`config.mk`:
```
export PLATFORM = asap7
export DESIGN_NAME = controle_multiciclo_flat
export DESIGN_NICKNAME = d
export VERILOG_FILES = /design/src/rtl/controle_multiciclo_pkg.sv /design/src/rtl/controle_multiciclo_if.sv /design/src/rtl/controle_multiciclo_decodificador.sv /design/src/rtl/controle_multiciclo.sv /design/src/flat_wrapper.sv
export SDC_FILE = /design/constraint.sdc
export NUM_CORES = 1
export LEC_CHECK = 0
export CAP_MARGIN = 30
export CELL_PAD_IN_SITES_DETAIL_PLACEMENT = 0
export CELL_PAD_IN_SITES_GLOBAL_PLACEMENT = 1
export CORE_MARGIN = 0.5
export CORE_UTILIZATION = 50
export CORNER = TC
export CTS_CLUSTER_DIAMETER = 15
export CTS_CLUSTER_SIZE = 25
export DETAILED_ROUTE_END_ITERATION = 16
export DONT_BUFFER_PORTS = 1
export PLACE_DENSITY_LB_ADDON = 0.2
export SYNTH_ARGS = -nofsm -noshare
export SYNTH_HDL_FRONTEND = slang
export SYNTH_HIERARCHICAL = 1
export SYNTH_MINIMUM_KEEP_SIZE = 0
export SYNTH_SLANG_ARGS = --single-unit
export TNS_END_PERCENT = 50
```
`constraint.sdc`:
```
# times in ps, capacitances in fF
create_clock -name clk -period 663 [get_ports clk]
set_input_delay 66.3 -clock clk [delete_from_list [all_inputs] [get_ports clk]]
set_output_delay 66.3 -clock clk [all_outputs]
set_load 1 [all_outputs]
```
`src/rtl/controle_multiciclo_pkg.sv`:
```
// Shared constants for the multicycle sequencer: opcodes, step numbers,
// instruction field positions and the branch offset helper.
package controle_multiciclo_pkg;

  localparam logic [5:0] OP_RTYPE = 6'b000000;
  localparam logic [5:0] OP_BEQ   = 6'b000100;
  localparam logic [5:0] OP_ADDI  = 6'b001000;
  localparam logic [5:0] OP_LW    = 6'b100011;
  localparam logic [5:0] OP_SW    = 6'b101011;

  localparam logic [3:0] STEP_LATCH_IR = 4'd4;
  localparam logic [3:0] STEP_RF_READ  = 4'd5;
  localparam logic [3:0] STEP_WB_R     = 4'd6;
  localparam logic [3:0] STEP_MEM      = 4'd7;
  localparam logic [3:0] STEP_BR       = 4'd8;
  localparam logic [3:0] STEP_WB_LW    = 4'd9;

  localparam int OP_MSB  = 31;
  localparam int OP_LSB  = 26;
  localparam int RS_MSB  = 25;
  localparam int RS_LSB  = 21;
  localparam int RT_MSB  = 20;
  localparam int RT_LSB  = 16;
  localparam int RD_MSB  = 15;
  localparam int RD_LSB  = 11;
  localparam int IMM_MSB = 15;
  localparam int IMM_LSB = 0;

  // Word-aligned, sign-extended branch displacement.
  function automatic logic [31:0] branch_offset(input logic [15:0] imm);
    return {{14{imm[15]}}, imm, 2'b00};
  endfunction

endpackage

```
`src/rtl/controle_multiciclo_if.sv`:
```
// Bus between the sequencer and the memory / register-file datapath.
interface controle_multiciclo_if;
  logic [31:0] instr;
  logic        zero;
  logic [3:0]  cont;
  logic [31:0] pc;
  logic [4:0]  rr1;
  logic [4:0]  rr2;
  logic [4:0]  wr;
  logic        regwrite;
  logic        memread;
  logic        memwrite;
  logic        illegal;

  modport master (
    input  instr, zero,
    output cont, pc, rr1, rr2, wr, regwrite, memread, memwrite, illegal
  );

  modport slave (
    output instr, zero,
    input  cont, pc, rr1, rr2, wr, regwrite, memread, memwrite, illegal
  );
endinterface

```
`src/rtl/controle_multiciclo_decodificador.sv`:
```
// Combinational decoder: instruction fields plus current step -> register
// addresses, write enable and memory strobes.
module decodificador
  import controle_multiciclo_pkg::*;
(
  input  logic [5:0] op,
  input  logic [4:0] rs,
  input  logic [4:0] rt,
  input  logic [4:0] rd,
  input  logic [3:0] cont,
  output logic [4:0] rr1,
  output logic [4:0] rr2,
  output logic [4:0] wr,
  output logic       regwrite,
  output logic       memread,
  output logic       memwrite,
  output logic       illegal
);

  logic wb_step;

  always_comb begin
    // NOTE: every output gets a default first so no path leaves one unassigned (no latch).
    rr1      = rs;
    rr2      = rt;
    wr       = rt;
    wb_step  = 1'b0;
    memread  = 1'b0;
    memwrite = 1'b0;
    illegal  = 1'b0;
    case (op)
      OP_RTYPE: begin
        wr      = rd;
        wb_step = (cont == STEP_WB_R);
      end
      OP_ADDI: wb_step = (cont == STEP_WB_R);
      OP_LW: begin
        memread = (cont == STEP_MEM) || (cont == STEP_BR);
        wb_step = (cont == STEP_WB_LW);
      end
      OP_SW:   memwrite = (cont == STEP_MEM);
      OP_BEQ:  ;
      default: illegal = (cont >= STEP_RF_READ);
    endcase
    // $zero is hardwired, so a write addressed to it is suppressed.
    regwrite = wb_step && (wr != 5'd0);
  end

endmodule

```
`src/rtl/controle_multiciclo.sv`:
```
// Multicycle instruction sequencer: step counter, pc and instruction register.
// Optional HALT_ON_ILLEGAL_EN freezes the sequencer on an unsupported opcode.
module controle_multiciclo
  import controle_multiciclo_pkg::*;
#(
  parameter logic [31:0] RESET_PC  = 32'h0000_0000,
  parameter int          LAST_STEP = 9
) (
  input  logic                    clk,
  input  logic                    rst,
  controle_multiciclo_if.master   bus
);

  localparam logic [3:0] LAST = LAST_STEP[3:0];

  logic [3:0]  cont;
  logic [31:0] pc;
  logic [31:0] ir;
  logic        taken;
  logic        hold;
  logic [5:0]  op;

  assign op = ir[OP_MSB:OP_LSB];

  decodificador u_dec (
    .op       (op),
    .rs       (ir[RS_MSB:RS_LSB]),
    .rt       (ir[RT_MSB:RT_LSB]),
    .rd       (ir[RD_MSB:RD_LSB]),
    .cont     (cont),
    .rr1      (bus.rr1),
    .rr2      (bus.rr2),
    .wr       (bus.wr),
    .regwrite (bus.regwrite),
    .memread  (bus.memread),
    .memwrite (bus.memwrite),
    .illegal  (bus.illegal)
  );

`ifdef HALT_ON_ILLEGAL_EN
  logic halted;

  // Once halted, cont stays at the last step and only rst releases it.
  assign hold = halted || ((cont == LAST) && bus.illegal);

  always_ff @(posedge clk) begin
    if (rst)
      halted <= 1'b0;
    else if ((cont == LAST) && bus.illegal)
      halted <= 1'b1;
  end
`else
  assign hold = 1'b0;
`endif

  always_ff @(posedge clk) begin
    // NOTE: sequential state uses non-blocking assignments so all registers update together.
    if (rst) begin
      cont  <= 4'd0;
      pc    <= RESET_PC;
      ir    <= 32'd0;
      taken <= 1'b0;
    end else if (!hold) begin
      cont <= (cont == LAST) ? 4'd0 : cont + 4'd1;
      if (cont == STEP_LATCH_IR)
        ir <= bus.instr;
      if (cont == STEP_BR)
        taken <= bus.zero;
      else if (cont == 4'd0)
        taken <= 1'b0;
      if (cont == LAST) begin
        if ((op == OP_BEQ) && taken)
          pc <= pc + 32'd4 + branch_offset(ir[IMM_MSB:IMM_LSB]);
        else
          pc <= pc + 32'd4;
      end
    end
  end

  assign bus.cont = cont;
  assign bus.pc   = pc;

endmodule

```
`src/flat_wrapper.sv`:
```
// flat-port wrapper written by rule: the top's interface ports become plain ports
module controle_multiciclo_flat import controle_multiciclo_pkg::*;
#(
  parameter logic [31:0] RESET_PC  = 32'h0000_0000,
  parameter int          LAST_STEP = 9
)
  (clk, rst, bus_instr, bus_zero, bus_cont, bus_pc, bus_rr1, bus_rr2, bus_wr, bus_regwrite, bus_memread, bus_memwrite, bus_illegal);
  controle_multiciclo_if bus_i ();
  input  logic clk;
  input  logic rst;
  input wire logic [$bits(bus_i.instr)-1:0] bus_instr;
  input wire logic [$bits(bus_i.zero)-1:0] bus_zero;
  output wire logic [$bits(bus_i.cont)-1:0] bus_cont;
  output wire logic [$bits(bus_i.pc)-1:0] bus_pc;
  output wire logic [$bits(bus_i.rr1)-1:0] bus_rr1;
  output wire logic [$bits(bus_i.rr2)-1:0] bus_rr2;
  output wire logic [$bits(bus_i.wr)-1:0] bus_wr;
  output wire logic [$bits(bus_i.regwrite)-1:0] bus_regwrite;
  output wire logic [$bits(bus_i.memread)-1:0] bus_memread;
  output wire logic [$bits(bus_i.memwrite)-1:0] bus_memwrite;
  output wire logic [$bits(bus_i.illegal)-1:0] bus_illegal;
  assign bus_i.instr = bus_instr;
  assign bus_i.zero = bus_zero;
  assign bus_cont = bus_i.cont;
  assign bus_pc = bus_i.pc;
  assign bus_rr1 = bus_i.rr1;
  assign bus_rr2 = bus_i.rr2;
  assign bus_wr = bus_i.wr;
  assign bus_regwrite = bus_i.regwrite;
  assign bus_memread = bus_i.memread;
  assign bus_memwrite = bus_i.memwrite;
  assign bus_illegal = bus_i.illegal;
  controle_multiciclo #(.RESET_PC(RESET_PC), .LAST_STEP(LAST_STEP)) u_core (.clk(clk), .rst(rst), .bus(bus_i));
endmodule
```
# Word-level counts from Yosys, hierarchy flattened
# Cells that the tools add are included.
# W data, S select, Z words.
# word_totals
reg_bits	69
mem_bits_rw	0
n_memories	0
latch_bits	0
word_cells	35
mem_bits_ro	0
in_bits	35
out_inout_bits	55
# classes
reduce_logical	10
n_mux	8
order_cmp	1
n_eq_ne	9
shifts	0
bitwise	0
mul	0
add_sub_neg	3
div_mod_pow	0
# ops
cell	n
$add A32 B3 Y32 const B	1
$add A32 B32 Y32	1
$mux W32	1
$eq A4 B3 Y1 const B	3
$eq A6 B6 Y1 const B	2
$eq A4 B4 Y1 const B	2
$eq A6 B3 Y1 const B	1
$eq A6 B4 Y1 const B	1
$logic_not A6 Y1	1
$mux W1	5
$mux W5	1
$reduce_bool A5 Y1	1
$reduce_or A5 Y1	1
$add A4 B1 Y4 const B	1
$ge A4 B3 Y1 const B	1
$logic_not A4 Y1	1
$reduce_or A2 Y1	2
$logic_and A1 B1 Y1	2
$pmux W1 S2	1
$reduce_bool A2 Y1	1
$logic_or A1 B1 Y1	1

# Logic depth before layout (Yosys ltp)
# Gate-level depths: netlist (run 1).
# depth
depth_word	4
mapped_depth	16
ltp_nobuf	15

# Hierarchy
# Netlist (run 1), hierarchy kept.
# by_module_without_submodules
mod	area_per_inst_um2	instances	seq_area_each_um2	cells_per_inst
controle_multiciclo	97.205	1	19.537	819
decodificador	4.389	1	0.000	51

# Least setup slack after synthesis (run 1)
# No wires, ideal clock.
# synth_timing
path_kind	register -> register
start	register u_core.pc[2], in the netlist u_core/bus.pc[2]
end	register u_core.pc[23], in the netlist u_core/bus.pc[23]
stages_incl_launch_ff	17
required_time_ps	642.7
setup_ps	20.3
t_arrival_ps	572.1
synth_period_minus_slack_ps	592.3
slack_ps	70.7
n_path_buf	1
path_cell_list	DFFHQNx1 > BUFx2 > INVx1 > OR2x2 > FAx1 > FAx1 > AND2x2 > OA211x2 > OR3x1 > OA31x2 > OR4x1 > AND4x1 > OR3x1 > OA211x2 > XNOR2x2 > OR3x1 > AND3x1
# synth_via
elab_chain_len	3
# synth_rtl
element	line_no	text
from (decl)	controle_multiciclo.sv:17	logic [31:0] pc;
from (signal assigned)	controle_multiciclo.sv:73	pc <= pc + 32'd4 + branch_offset(ir[IMM_MSB:IMM_LSB]);
from (signal assigned)	controle_multiciclo.sv:75	pc <= pc + 32'd4;
$add A32 B3 Y32 *	controle_multiciclo.sv:73, controle_multiciclo.sv:75	
$add A32 B32 Y32	controle_multiciclo.sv:73	
$mux W32 *	controle_multiciclo.sv:72	if ((op == OP_BEQ) && taken)
# Every way passes the cells marked *; elsewhere a longest branch is shown, timed or not.
# A chain may end at the register's enable or synchronous reset.

# Worst setup path after layout (run 1)
# Ends and elaborated chain as after synthesis.

==> results of run 1 <==
==> power groups by stage <==
stage          Sequential (mW)  Combinational [mW]  Clock (mW)
2_1_floorplan            0.131              0.0366           0
3_3_place_gp             0.133              0.0354           0
3_5_place_dp             0.133              0.0357           0
4_1_cts                  0.128              0.0361       0.108
5_1_grt                  0.128              0.0377       0.113
6_report                 0.128              0.0361       0.108
==> worst register-to-register path, stage by stage, from the launching register on <==
cell and delay (ps):
DFFHQNx1 75, INVx1 26, OR2x2 30, FAx1 46
FAx1 71, AND2x2 41, OA211x2 32, OR3x1 33
OA31x2 30, OR4x1 46, AND4x1 28, OR3x1 36
OA211x2 38, XNOR2x2 31, OR3x1 16, AND3x1 25
==> logic make-up after synthesis <==
group                      Yosys count
AOI/OAI and AO/OA                  240
other                                1
adders and majority gates            8
and+or+nand+nor                    331
DFF                                 67
xor gates and xnor gates            59
buffers and inverters              164
==> placed cells by master (no fill, tap or decap), types with 7 or more instances in the layout <==
cell type  Yosys  layout
AO22x1         9       9
AOI211x1       8       8
XOR2x2         8       8
NOR2x1        33      33
OR2x2         21      21
INVx1         86      86
OR4x1         32      32
AND4x1        19      19
BUFx4          0       9
OAI21x1       19      19
AOI21x1       15      15
OA31x2        14      14
OA211x2       49      49
NAND2x1       69      69
OA21x2        31      31
OAI22x1        7       7
AND3x1        32      32
NOR3x1        13      13
OR5x1         10      10
AO221x1       11      11
AO21x1        52      52
BUFx3          1      14
XNOR2x2       48      48
DFFHQNx1      67      66
AO32x1         7       7
OR3x1         52      52
AND2x2        40      40
==> what timing repair did <==
item	4_1_cts	5_1_grt
endpoints found under the hold margin	2	0
setup buffers	0	0
setup endpoints to repair	0	0
hold buffers	1	0
==> layer usage <==
metal | vias to the layer above | share of wire (%)
M7 | - | 0
M6 | 0 | 0
M5 | 0 | 1.9
M4 | 51 | 10
M3 | 537 | 49
M2 | 4357 | 38
M1 | 2978 | -
==> sequential cells by signal (all words and copies together) (netlist names) <==
| signal | cells |
|---|---|
| u_core/ir | 32 |
| u_core/bus.pc | 30 |
| u_core/bus.cont | 4 |
| u_core/taken | 1 |
==> stage by stage <==
stage          instances  hold slack (ps)  utilization (%)
2_1_floorplan        871             62.0                -
3_3_place_gp         911             64.2             50.0
3_5_place_dp         911             64.2             50.0
4_1_cts              928             5.02             51.1
5_1_grt              928             3.05             51.1
6_report             928             6.39             51.1
==> path summary, 6_finish.rpt <==
kind / endpoint / slack, ps / depth (start not counted)
max: u_core/bus.pc[23] / 48 / 15
min: u_core/bus.pc[12] / 6 / 2
max reg2reg: u_core/bus.pc[23] / 48 / 15
min reg2reg: u_core/bus.pc[21] / 73 / 1
==> final cells by class <==
cell class	instances	share of cell area (%)
clock buffers	13	1.84
well taps	104	2.97
clock inverters	3	0.272
inverters	86	3.69
repair buffers	15	1.27
flip-flops and latches	67	19.2
multi-input cells	638	70.7
tie cells	2	0.0858
==> results by group, run 1 <==
Synthesis
  • Cell taking the most area after synthesis: DFFHQNx1
  • Post-synthesis async set-or-reset flop share: 0%
  • Synth Register Bits: 67
  • Area share of the leading cell type in the synthesized netlist: between 10% and 20%
  • Sequential share of the synthesized area: 19.2%
  • Cells after synthesis: 870
  • Simple-gate share of the synthesized area: 31.0%
  • Syn. warnings: 34
  • XOR/XNOR share of the synthesized area: under 10%
  • Largest family of logic cells by synthesized area: simple AND/OR/NAND/NOR gates
  • Synth top area cells: DFFHQNx1, XNOR2x2, NAND2x1
  • Netlist cell types: 46
  • Post-Syn Area per Cell: 0.117 um2
  • Area share of fa/ha/maj cells after synthesis: 1.18%
  • Post-Syn Area: 102 um2
  • Complex-gate fraction of the synthesized area: 29.4%
  • Post-synth top cells: INVx1, BUFx2, NAND2x1
  • Most frequent cell after synthesis: INVx1
  • Main flop type after synthesis: DFFHQNx1

Placement
  • Dpl ws: 50.7 ps
  • Placed cell areas: 99.8 um2
  • Port bufs: 0
  • GPL Wtd Cong: between 0.5 and 0.6
  • Detailed Place HPWL: 1.71 mm

Route
  • Wire length on M2: 899 um
  • M3 wire len: between 1 and 1.5 mm
  • First-pass DRT Iterations: 4
  • Post-route DRC: 0
  • Via density: 8.54
  • ANT nets after route: 0
  • DR iter-0 viols: roughly 210
  • Vias: 7923
  • M4 wire length: 245 um
  • Final WL: roughly 2.3 mm
  • DR WL/cell: 2.53 um

Power and ir drop
  • Peak supply drop: 0.00134 V
  • Sequential share of power: around 47%
  • Clock Power Share: 39.7%
  • Switching share of power: between 20 and 30%
  • Pwr dens: 2670 nW/um2
  • Sw power: approximately 74 uW
  • Design Power: 273 uW
  • Internal power: 198 uW
  • Leak: 102 nW
  • Comb pwr share: a little over an eighth

Timing
  • Final setup viols: 0
  • Final TNS setup: 0 ps
  • Final clock skew: ~5.2 ps
  • Fin. Hold Viols: 0
  • Fmax: about 1600 MHz
  • Rel. slew slack: 34.6%
  • Fin crit share: between 90% and 100%
  • Final worst slack: about 48 ps
  • RSZ-0062 raised after global routing: false
  • Max Slew Vio Count: 0
  • Worst slew pin tran: 209 ps
  • Post-route minimum period: 615 ps

Layout
  • Synthesis-to-layout area growth: 0.388%
  • Nets: 856
  • Multi-input gate area: 72.1 um2
  • Fill cells: about 1.1k
  • Final Cell Area: slightly above 100 um2
  • Reg area: 19.6 um2
  • # diodes: 0
  • Share of cells above drive strength 1: approximately 32%

Clock tree
  • CTS tree: built
  • Root Driver: BUFx4
  • Post-CTS Resized: 0
  • Clock Pin Slew Worst Setup and Hold Paths: 26 ps
  • CTS max path bufs: 2
  • Htree depth: 3
  • Clk Latency, worst-skew pair: 66 ps
  • Total clock sinks: 67
  • Num CTS Buffers: 9

Global route
  • M2 GRT Util: 28.0%
  • Largest net degree at the start of global routing: 52
  • Congestion Overflow GR: 0
  • Number of global-route vias before repair: a little over 7k
  • Grt M3 use: 24.7%
  • Grt peak-use layer: M2
  • First-pass GRT wire length: 3.59 mm
  • Overall Global Routing Usage: between 10% and 20%
  • M4 usage: approximately 3.9%

Die
  • Die ar.: 233 um2
  • Starting density of the core: 51.0%
  • Io pins: 90
  • Cell Rows: 52
  • Die X: 15.3 um
  • Core area: 199 um2
  • Chip height: 15.3 um

Setup path
  • RR Startpoint: u_core/bus.pc[2]
  • Critical path origin: u_core/bus.pc[2]
  • Delay-heaviest family, CP: simple AND/OR/NAND/NOR gates
  • Setup crit start kind: flip-flop
  • Slowest-stage cell, CP: DFFHQNx1
  • Setup crit end kind: flip-flop
  • Worst Path Buf+Inv: 1
  • Required @ worst endpoint: 716 ps
  • Most frequent cell on the critical path: OR3x1
  • Critical path class: reg2reg
  • Worst-path cell chain: INVx1 -> OR2x2 -> FAx1 -> FAx1 -> AND2x2 -> OA211x2 -> OR3x1 -> OA31x2 -> OR4x1 -> AND4x1 -> OR3x1 -> OA211x2 -> XNOR2x2 -> OR3x1 -> AND3x1
  • CP Data Arrival Time: about 670 ps
  • CP max FO: 8
  • Max incr delay on CP: about 75 ps

Flow run
  • Max_cap viols: 0

Hold path
  • Min-delay src: rst
  • Worst hold path type: in2reg

Status
  • Status: complete, no violations
Note: power is estimated with default switching activity, not from simulation.
==> inputs of run 2 (changes only) <==
- ABC_AREA: not set -> 1
==> run 2 against run 1 <==
Clock skew is 0.30 ps lower. Sequential share of layout area down 1.9 points. Total power fell by 5.3%. Fmax grew 20%. Cell count is 21% higher. Clock power down 9%. Hold slack got worse by 2.1 ps. Register-to-register slack better by 100 ps. Die area increased by 8.5%.
==> results by group, run 2 <==
Synthesis
  • Main flop type after synthesis: DFFHQNx1 (unchanged)
  • XOR/XNOR share of the synthesized area: 4.05% (was 9.36%)
  • Post-Syn Area per Cell: 0.107 um2 (was 0.117 um2)
  • Simple-gate share of the synthesized area: 37.9% (was 31.0%)
  • Syn. warnings: 34 (unchanged)
  • Netlist cell types: 38 (was 46)
  • Cell taking the most area after synthesis: DFFHQNx1 (unchanged)
  • Area share of fa/ha/maj cells after synthesis: 0.605% (was 1.18%)
  • Area share of the leading cell type in the synthesized netlist: 17.6% (was 19.2%)
  • Sequential share of the synthesized area: 17.6% (was 19.2%)
  • Post-synth top cells: NAND2x1, INVx1, NOR2x1 (was INVx1, BUFx2, NAND2x1)
  • Most frequent cell after synthesis: NAND2x1 (was INVx1)
  • Complex-gate fraction of the synthesized area: 29.8% (was 29.4%)
  • Synth Register Bits: 67 (unchanged)
  • Largest family of logic cells by synthesized area: simple AND/OR/NAND/NOR gates (unchanged)
  • Synth top area cells: DFFHQNx1, NAND2x1, OAI21x1 (was DFFHQNx1, XNOR2x2, NAND2x1)
  • Cells after synthesis: 1035 (was 870)
  • Post-Syn Area: 111 um2 (was 102 um2)
  • Post-synthesis async set-or-reset flop share: 0% (unchanged)

Route
  • DR WL/cell: 2.27 um (was 2.53 um)
  • Via density: 7.36 (was 8.54)
  • DR iter-0 viols: 124 (was 213)
  • ANT nets after route: 0 (unchanged)
  • Final WL: 2.54 mm (was 2.35 mm)
  • Post-route DRC: 0 (unchanged)
  • Vias: 8249 (was 7923)
  • First-pass DRT Iterations: 4 (unchanged)

Hold path
  • WHS Path Cells: 2 (unchanged)
  • Worst hold path type: in2reg (unchanged)

Global route
  • Overall Global Routing Usage: 12.5% (was 12.1%)
  • Congestion Overflow GR: 0 (unchanged)
  • Number of global-route vias before repair: 7421 (was 7125)
  • Largest net degree at the start of global routing: 65 (was 52)
  • First-pass GRT wire length: 3.87 mm (was 3.59 mm)

Timing
  • Fin. Hold Viols: 0 (unchanged)
  • Final clock skew: 4.91 ps (was 5.20 ps)
  • Final hold slack: 4.32 ps (was 6.39 ps)
  • Max Slew Vio Count: 0 (unchanged)
  • RSZ-0062 raised after global routing: false (unchanged)
  • Rel. slew slack: 27.4% (was 34.6%)
  • Worst slew pin tran: 232 ps (was 209 ps)
  • Final worst slack: 149 ps (was 47.6 ps)
  • Post-route minimum period: 514 ps (was 615 ps)
  • Final setup viols: 0 (unchanged)
  • Final TNS setup: 0 ps (unchanged)
  • Fin crit share: 77.5% (was 92.8%)
  • Fmax: 1950 MHz (was 1630 MHz)

Placement
  • Detailed Place HPWL: 2.06 mm (was 1.71 mm)
  • Dpl ws: 148 ps (was 50.7 ps)
  • GPL Wtd Cong: 0.614 (was 0.599)
  • Port bufs: 0 (unchanged)
  • Cells after DPL: 1104 (was 911)

Setup path
  • Setup crit end kind: flip-flop (unchanged)
  • Setup crit start kind: flip-flop (unchanged)
  • CP Data Arrival Time: 567 ps (was 669 ps)
  • Critical path class: reg2reg (unchanged)
  • CP max FO: 8 (unchanged)
  • Required @ worst endpoint: 717 ps (was 716 ps)
  • Worst R2R Path Depth: 16 (was 15)

Power and ir drop
  • Peak supply drop: 0.00159 V (was 0.00134 V)
  • Leak: 103 nW (was 102 nW)
  • Pwr dens: 2280 nW/um2 (was 2670 nW/um2)
  • Design Power: 258 uW (was 273 uW)

Clock tree
  • Post-CTS Resized: 0 (unchanged)
  • Clock Pin Slew Worst Setup and Hold Paths: 27 ps (was 26 ps)
  • CTS tree: built (unchanged)
  • Htree depth: 3 (unchanged)
  • CTS max path bufs: 2 (unchanged)
  • Total clock sinks: 67 (unchanged)
  • Num CTS Buffers: 9 (unchanged)
  • Clk Latency, worst-skew pair: 65 ps (was 66 ps)
  • Root Driver: BUFx4 (unchanged)

Layout
  • Commonest cells after routing, fill and taps aside: NAND2x1, INVx1, NOR2x1 (was INVx1, NAND2x1, DFFHQNx1)
  • Share of cells above drive strength 1: 15.1% (was 32.4%)
  • # diodes: 0 (unchanged)
  • Top Registers: u_core/ir x32, u_core/bus.pc x30, u_core/bus.cont x4 (unchanged)
  • Post-route insts no fill: 1121 (was 928)
  • Reg with most FFs: u_core/ir (unchanged)
  • Synthesis-to-layout area growth: 1.99% (was 0.388%)
  • Number of flip-flops in the largest register: 32 (unchanged)
  • Most common cell after layout, fill and taps aside: NAND2x1 (was INVx1)
  • Nets: 1043 (was 856)

Die
  • Die X: 15.9 um (was 15.3 um)
  • Cell Rows: 55 (was 52)
  • Starting density of the core: 50.3% (was 51.0%)
  • Core area: 221 um2 (was 199 um2)
  • Io pins: 90 (unchanged)
  • Die ar.: 253 um2 (was 233 um2)
  • Chip height: 15.9 um (was 15.3 um)

Status
  • Status: complete, no violations (unchanged)

Flow run
  • Max_cap viols: 0 (unchanged)
[run 2: cell count changes after synthesis, sizes merged, moves of 32 or more]
cell / change
AOI21: +62
BUF: -32
INV: +83
NAND2: +127
NOR2: +99
OAI21: +77
OR3: -46
XNOR2: -49
[run 2: worst paths after layout]
kind / start / to / slack, ps
worst max-delay path: u_core/bus.pc[2] / u_core/bus.pc[31] / 149
worst max register to register: u_core/bus.pc[2] / u_core/bus.pc[31] / 149
worst min register to register: u_core/taken / u_core/taken / 66
worst min-delay path: rst / u_core/bus.pc[29] / 4
[run 2: area by class of cell]
| type | instances | area [um2] |
|---|---|---|
| clock buffers | 12 | 1.59 |
| clock inverters | 4 | 0.539 |
| fillers | 1337 | 107 |
| inverters | 169 | 7.45 |
| multi-input cells | 752 | 80.2 |
| flip-flops and latches | 67 | 19.6 |
| well taps | 110 | 3.21 |
| tie cells | 2 | 0.0875 |
| repair buffers | 5 | 0.423 |
[run 2: kinds of logic after synthesis]
family          count (synthesis)
buf+inv                       215
flops                          67
compound gates                293
fa+ha+maj                       4
simple gates                  427
other cells                     1
xor+xnor                       28
[run 2: worst max-delay path: stages (launching register included)]
cell and delay (ps):
DFFHQNx1 83, NOR2x2 41, NAND2x1 29, NOR2x1 31, NAND2x2 39, NOR2x1 26, NAND2x1 31, NAND3x1 21
NAND2x1 34, NOR2x1 32, NAND2x1 29, NOR2x1 22, NAND2x1 22, INVx1 13, OAI21x1 14, AOI21x1 13
OAI21x1 15
[run 2: layer usage]
metal	vias up	routed length, um	GRT usage [%]
M1	3263	-	-
M2	4485	1060	30.7
M3	430	1190	24.3
M4	71	226	3.30
M5	0	67	2.46
M6	0	0	0
M7	-	0	0
[run 2: through the flow]
stage          util (%)  instance area [um2]
2_1_floorplan         -                  111
3_3_place_gp       50.3                  111
3_5_place_dp       50.3                  111
4_1_cts            51.3                  113
5_1_grt            51.3                  113
6_report           51.3                  113
[run 2: power by group]
group          internal [mW]  switching, mW  leakage (nW)
Sequential             0.123        0.00283          14.8
Combinational         0.0119         0.0220          85.8
Clock                 0.0477         0.0502          2.44
[run 2: what timing repair did]
item / CTS / global route
hold buffers: 1 / 0
setup buffers: 0 / 0
hold endpoints to repair: 4 / 0
==> inputs of run 3 (changes only) <==
- clock period: 663 -> 500 ps (I/O delays scaled with it)
==> run 3 against run 2 <==
Core utilization grew 2.1 points. Clock skew grew 0.091 ps. Global-route usage grew 0.26 points. Sequential share of layout area shrank 0.69 points. Worst setup slack lost 130 ps. Via count grew 3.5%. Sequential power grew 33%. Register-to-register slack lost 130 ps. Flip-flop and latch count is the same. Largest power group unchanged.
==> results by group, run 3 (synthesis gave the netlist of run 2 again) <==
Status
  • Status: complete, no violations (unchanged)

Route
  • ANT nets after route: 0 (unchanged)
  • DR iter-0 viols: 93 (was 124)
  • M4 wire length: 238 um (was 226 um)
  • M3 wire len: 1.23 mm (was 1.19 mm)
  • Final WL: 2.60 mm (was 2.54 mm)
  • Via density: 7.24 (was 7.36)
  • Vias: 8536 (was 8249)
  • Wire length on M2: 1.07 mm (was 1.06 mm)
  • DR WL/cell: 2.21 um (was 2.27 um)
  • First-pass DRT Iterations: 4 (unchanged)
  • Post-route DRC: 0 (unchanged)

Setup path
  • Critical path origin: u_core/bus.pc[3] (was u_core/bus.pc[2])
  • Max incr delay on CP: 70 ps (was 83 ps)
  • Critical Path Stages: 18 (was 16)
  • Setup crit start kind: flip-flop (unchanged)
  • Worst Path Buf+Inv: 3 (was 1)
  • CP Data Arrival Time: 530 ps (was 567 ps)
  • Slowest-stage cell, CP: DFFHQNx1 (unchanged)
  • Required @ worst endpoint: 553 ps (was 717 ps)
  • Most frequent cell on the critical path: NAND2x1 (unchanged)
  • Worst-path cell chain: NOR2x2 -> NAND2x2 -> NOR2x1 -> NAND2x1 -> NAND2x1 -> AOI21x1 -> INVx1 -> NAND2x1 -> NOR2x1 -> NAND2x1 -> INVx1 -> NAND2x1 -> NOR2x1 -> NAND2x1 -> INVx1 -> OAI21x1 -> AOI21x1 -> OAI21x1 (was NOR2x2 -> NAND2x1 -> NOR2x1 -> NAND2x2 -> NOR2x1 -> NAND2x1 -> NAND3x1 -> NAND2x1 -> NOR2x1 -> NAND2x1 -> NOR2x1 -> NAND2x1 -> INVx1 -> OAI21x1 -> AOI21x1 -> OAI21x1)
  • Delay-heaviest family, CP: simple AND/OR/NAND/NOR gates (unchanged)
  • Critical path class: reg2reg (unchanged)
  • RR Startpoint: u_core/bus.pc[3] (was u_core/bus.pc[2])
  • Setup crit end kind: flip-flop (unchanged)
  • Worst R2R Path Depth: 18 (was 16)
  • CP max FO: 7 (was 8)

Layout
  • Reg with most FFs: u_core/ir (unchanged)
  • Share of cells above drive strength 1: 19.9% (was 15.1%)
  • # diodes: 0 (unchanged)
  • Synthesis-to-layout area growth: 6.22% (was 1.99%)
  • Commonest cells after routing, fill and taps aside: NAND2x1, INVx1, NOR2x1 (unchanged)
  • Nets: 1101 (was 1043)
  • Number of flip-flops in the largest register: 32 (unchanged)
  • Final core utilization: 53.4% (was 51.3%)
  • Top Registers: u_core/ir x32, u_core/bus.pc x30, u_core/bus.cont x4 (unchanged)
  • Post-route insts no fill: 1179 (was 1121)
  • Most common cell after layout, fill and taps aside: NAND2x1 (unchanged)

Timing
  • Fmax: 2090 MHz (was 1950 MHz)
  • Final setup viols: 0 (unchanged)
  • Fin. Hold Viols: 0 (unchanged)
  • Rel. slew slack: 30.0% (was 27.4%)
  • Worst slew pin tran: 224 ps (was 232 ps)
  • Post-route minimum period: 478 ps (was 514 ps)
  • Max Slew Vio Count: 0 (unchanged)
  • Fin crit share: 95.6% (was 77.5%)
  • Final TNS setup: 0 ps (unchanged)
  • Final clock skew: 5.00 ps (was 4.91 ps)
  • RSZ-0062 raised after global routing: true (was false)

Global route
  • Largest net degree at the start of global routing: 65 (unchanged)
  • Number of global-route vias before repair: 7667 (was 7421)
  • Overall Global Routing Usage: 12.8% (was 12.5%)
  • First-pass GRT wire length: 3.98 mm (was 3.87 mm)
  • Congestion Overflow GR: 0 (unchanged)

Clock tree
  • CTS max path bufs: 2 (unchanged)
  • Clk Latency, worst-skew pair: 65 ps (about the same)
  • Clock Pin Slew Worst Setup and Hold Paths: 25 ps (was 27 ps)
  • Htree depth: 3 (unchanged)
  • Num CTS Buffers: 9 (unchanged)
  • Total clock sinks: 67 (unchanged)
  • CTS tree: built (unchanged)
  • Root Driver: BUFx4 (unchanged)

Die
  • Die X: 15.9 um (unchanged)
  • Core area: 221 um2 (unchanged)
  • Cell Rows: 55 (unchanged)
  • Starting density of the core: 50.3% (unchanged)
  • Chip height: 15.9 um (unchanged)
  • Io pins: 90 (unchanged)
  • Die ar.: 253 um2 (unchanged)

Flow run
  • Max_cap viols: 0 (unchanged)

Power and ir drop
  • Peak supply drop: 0.00174 V (was 0.00159 V)
  • Pwr dens: 2980 nW/um2 (was 2280 nW/um2)
  • Leak: 111 nW (was 103 nW)

Hold path
  • Min-delay src: bus_instr[15] (was rst)
  • WHS Path Cells: 2 (unchanged)
  • Worst hold path type: in2reg (unchanged)

Placement
  • Detailed Place HPWL: 2.12 mm (was 2.06 mm)
  • Port bufs: 0 (unchanged)
  • GPL Wtd Cong: 0.603 (was 0.614)
  • Cells after DPL: 1122 (was 1104)
-- run 3: cell count changes in the layout (fill, tap and decap cells not counted), moves of 2 or more --
cell    delta
BUFx4f     -2
BUFx3     +24
INVx5      +2
BUFx2     +34
-- run 3: layout make-up --
| class | count | area (um2) |
|---|---|---|
| Tie cell | 2 | 0.0875 |
| Clock inverter | 4 | 0.350 |
| Sequential cell | 67 | 19.6 |
| Clock buffer | 12 | 1.63 |
| Fill cell | 1270 | 103 |
| Multi-Input combinational cell | 752 | 80.4 |
| Timing Repair Buffer | 63 | 5.07 |
| Tap cell | 110 | 3.21 |
| Inverter | 169 | 7.45 |
-- run 3: metal layers --
| metal | vias to the layer above | share of wire [%] | global-route usage [%] |
|---|---|---|---|
| M1 | 3379 | - | - |
| M5 | 0 | 2.5 | 2.41 |
| M2 | 4635 | 41 | 31.8 |
| M3 | 451 | 47 | 25.1 |
| M4 | 71 | 9.1 | 2.60 |
| M7 | - | 0 | 0 |
| M6 | 0 | 0 | 0 |
-- run 3: repair_timing --
item / 4_1_cts / 5_1_grt
endpoints found under the hold margin: 40 / 0
resized for setup: 0 / 2
hold buffers: 34 / 0
setup endpoints to repair: 0 / 6
setup buffers: 0 / 7
-- run 3: path summary, 6_finish.rpt --
| check | to | slack (ps) |
|---|---|---|
| setup / recovery | u_core/bus.pc[31] | 22 |
| hold / removal | u_core/ir[15] | 13 |
| setup reg to reg | u_core/bus.pc[31] | 22 |
| hold reg to reg | u_core/taken | 66 |
-- run 3: through the flow --
step / instance area (um2) / hold slack (ps) / worst slack, ps / total power [mW]
2_1_floorplan: 111 / 64.2 / 50.0 / 0.216
3_3_place_gp: 112 / 52.6 / 15.6 / 0.219
3_5_place_dp: 112 / 52.1 / 9.44 / 0.219
4_1_cts: 117 / 11.8 / 10.6 / 0.351
5_1_grt: 118 / 8.99 / 0.192 / 0.359
6_report: 118 / 13.5 / 22.2 / 0.351
-- run 3: power by group --
part	switching (mW)	internal [mW]
clock network	0.0669	0.0666
registers	0.00369	0.163
logic	0.0306	0.0195
-- run 3: worst register-to-register path, delay by kind of cell (launching register included) --
| kind | cells | stage delay [ps] |
|---|---|---|
| AO/OA/AOI/OAI | 4 | 74 |
| buffers and inverters | 3 | 51 |
| flip-flops | 1 | 70 |
| AND/OR/NAND/NOR | 11 | 272 |
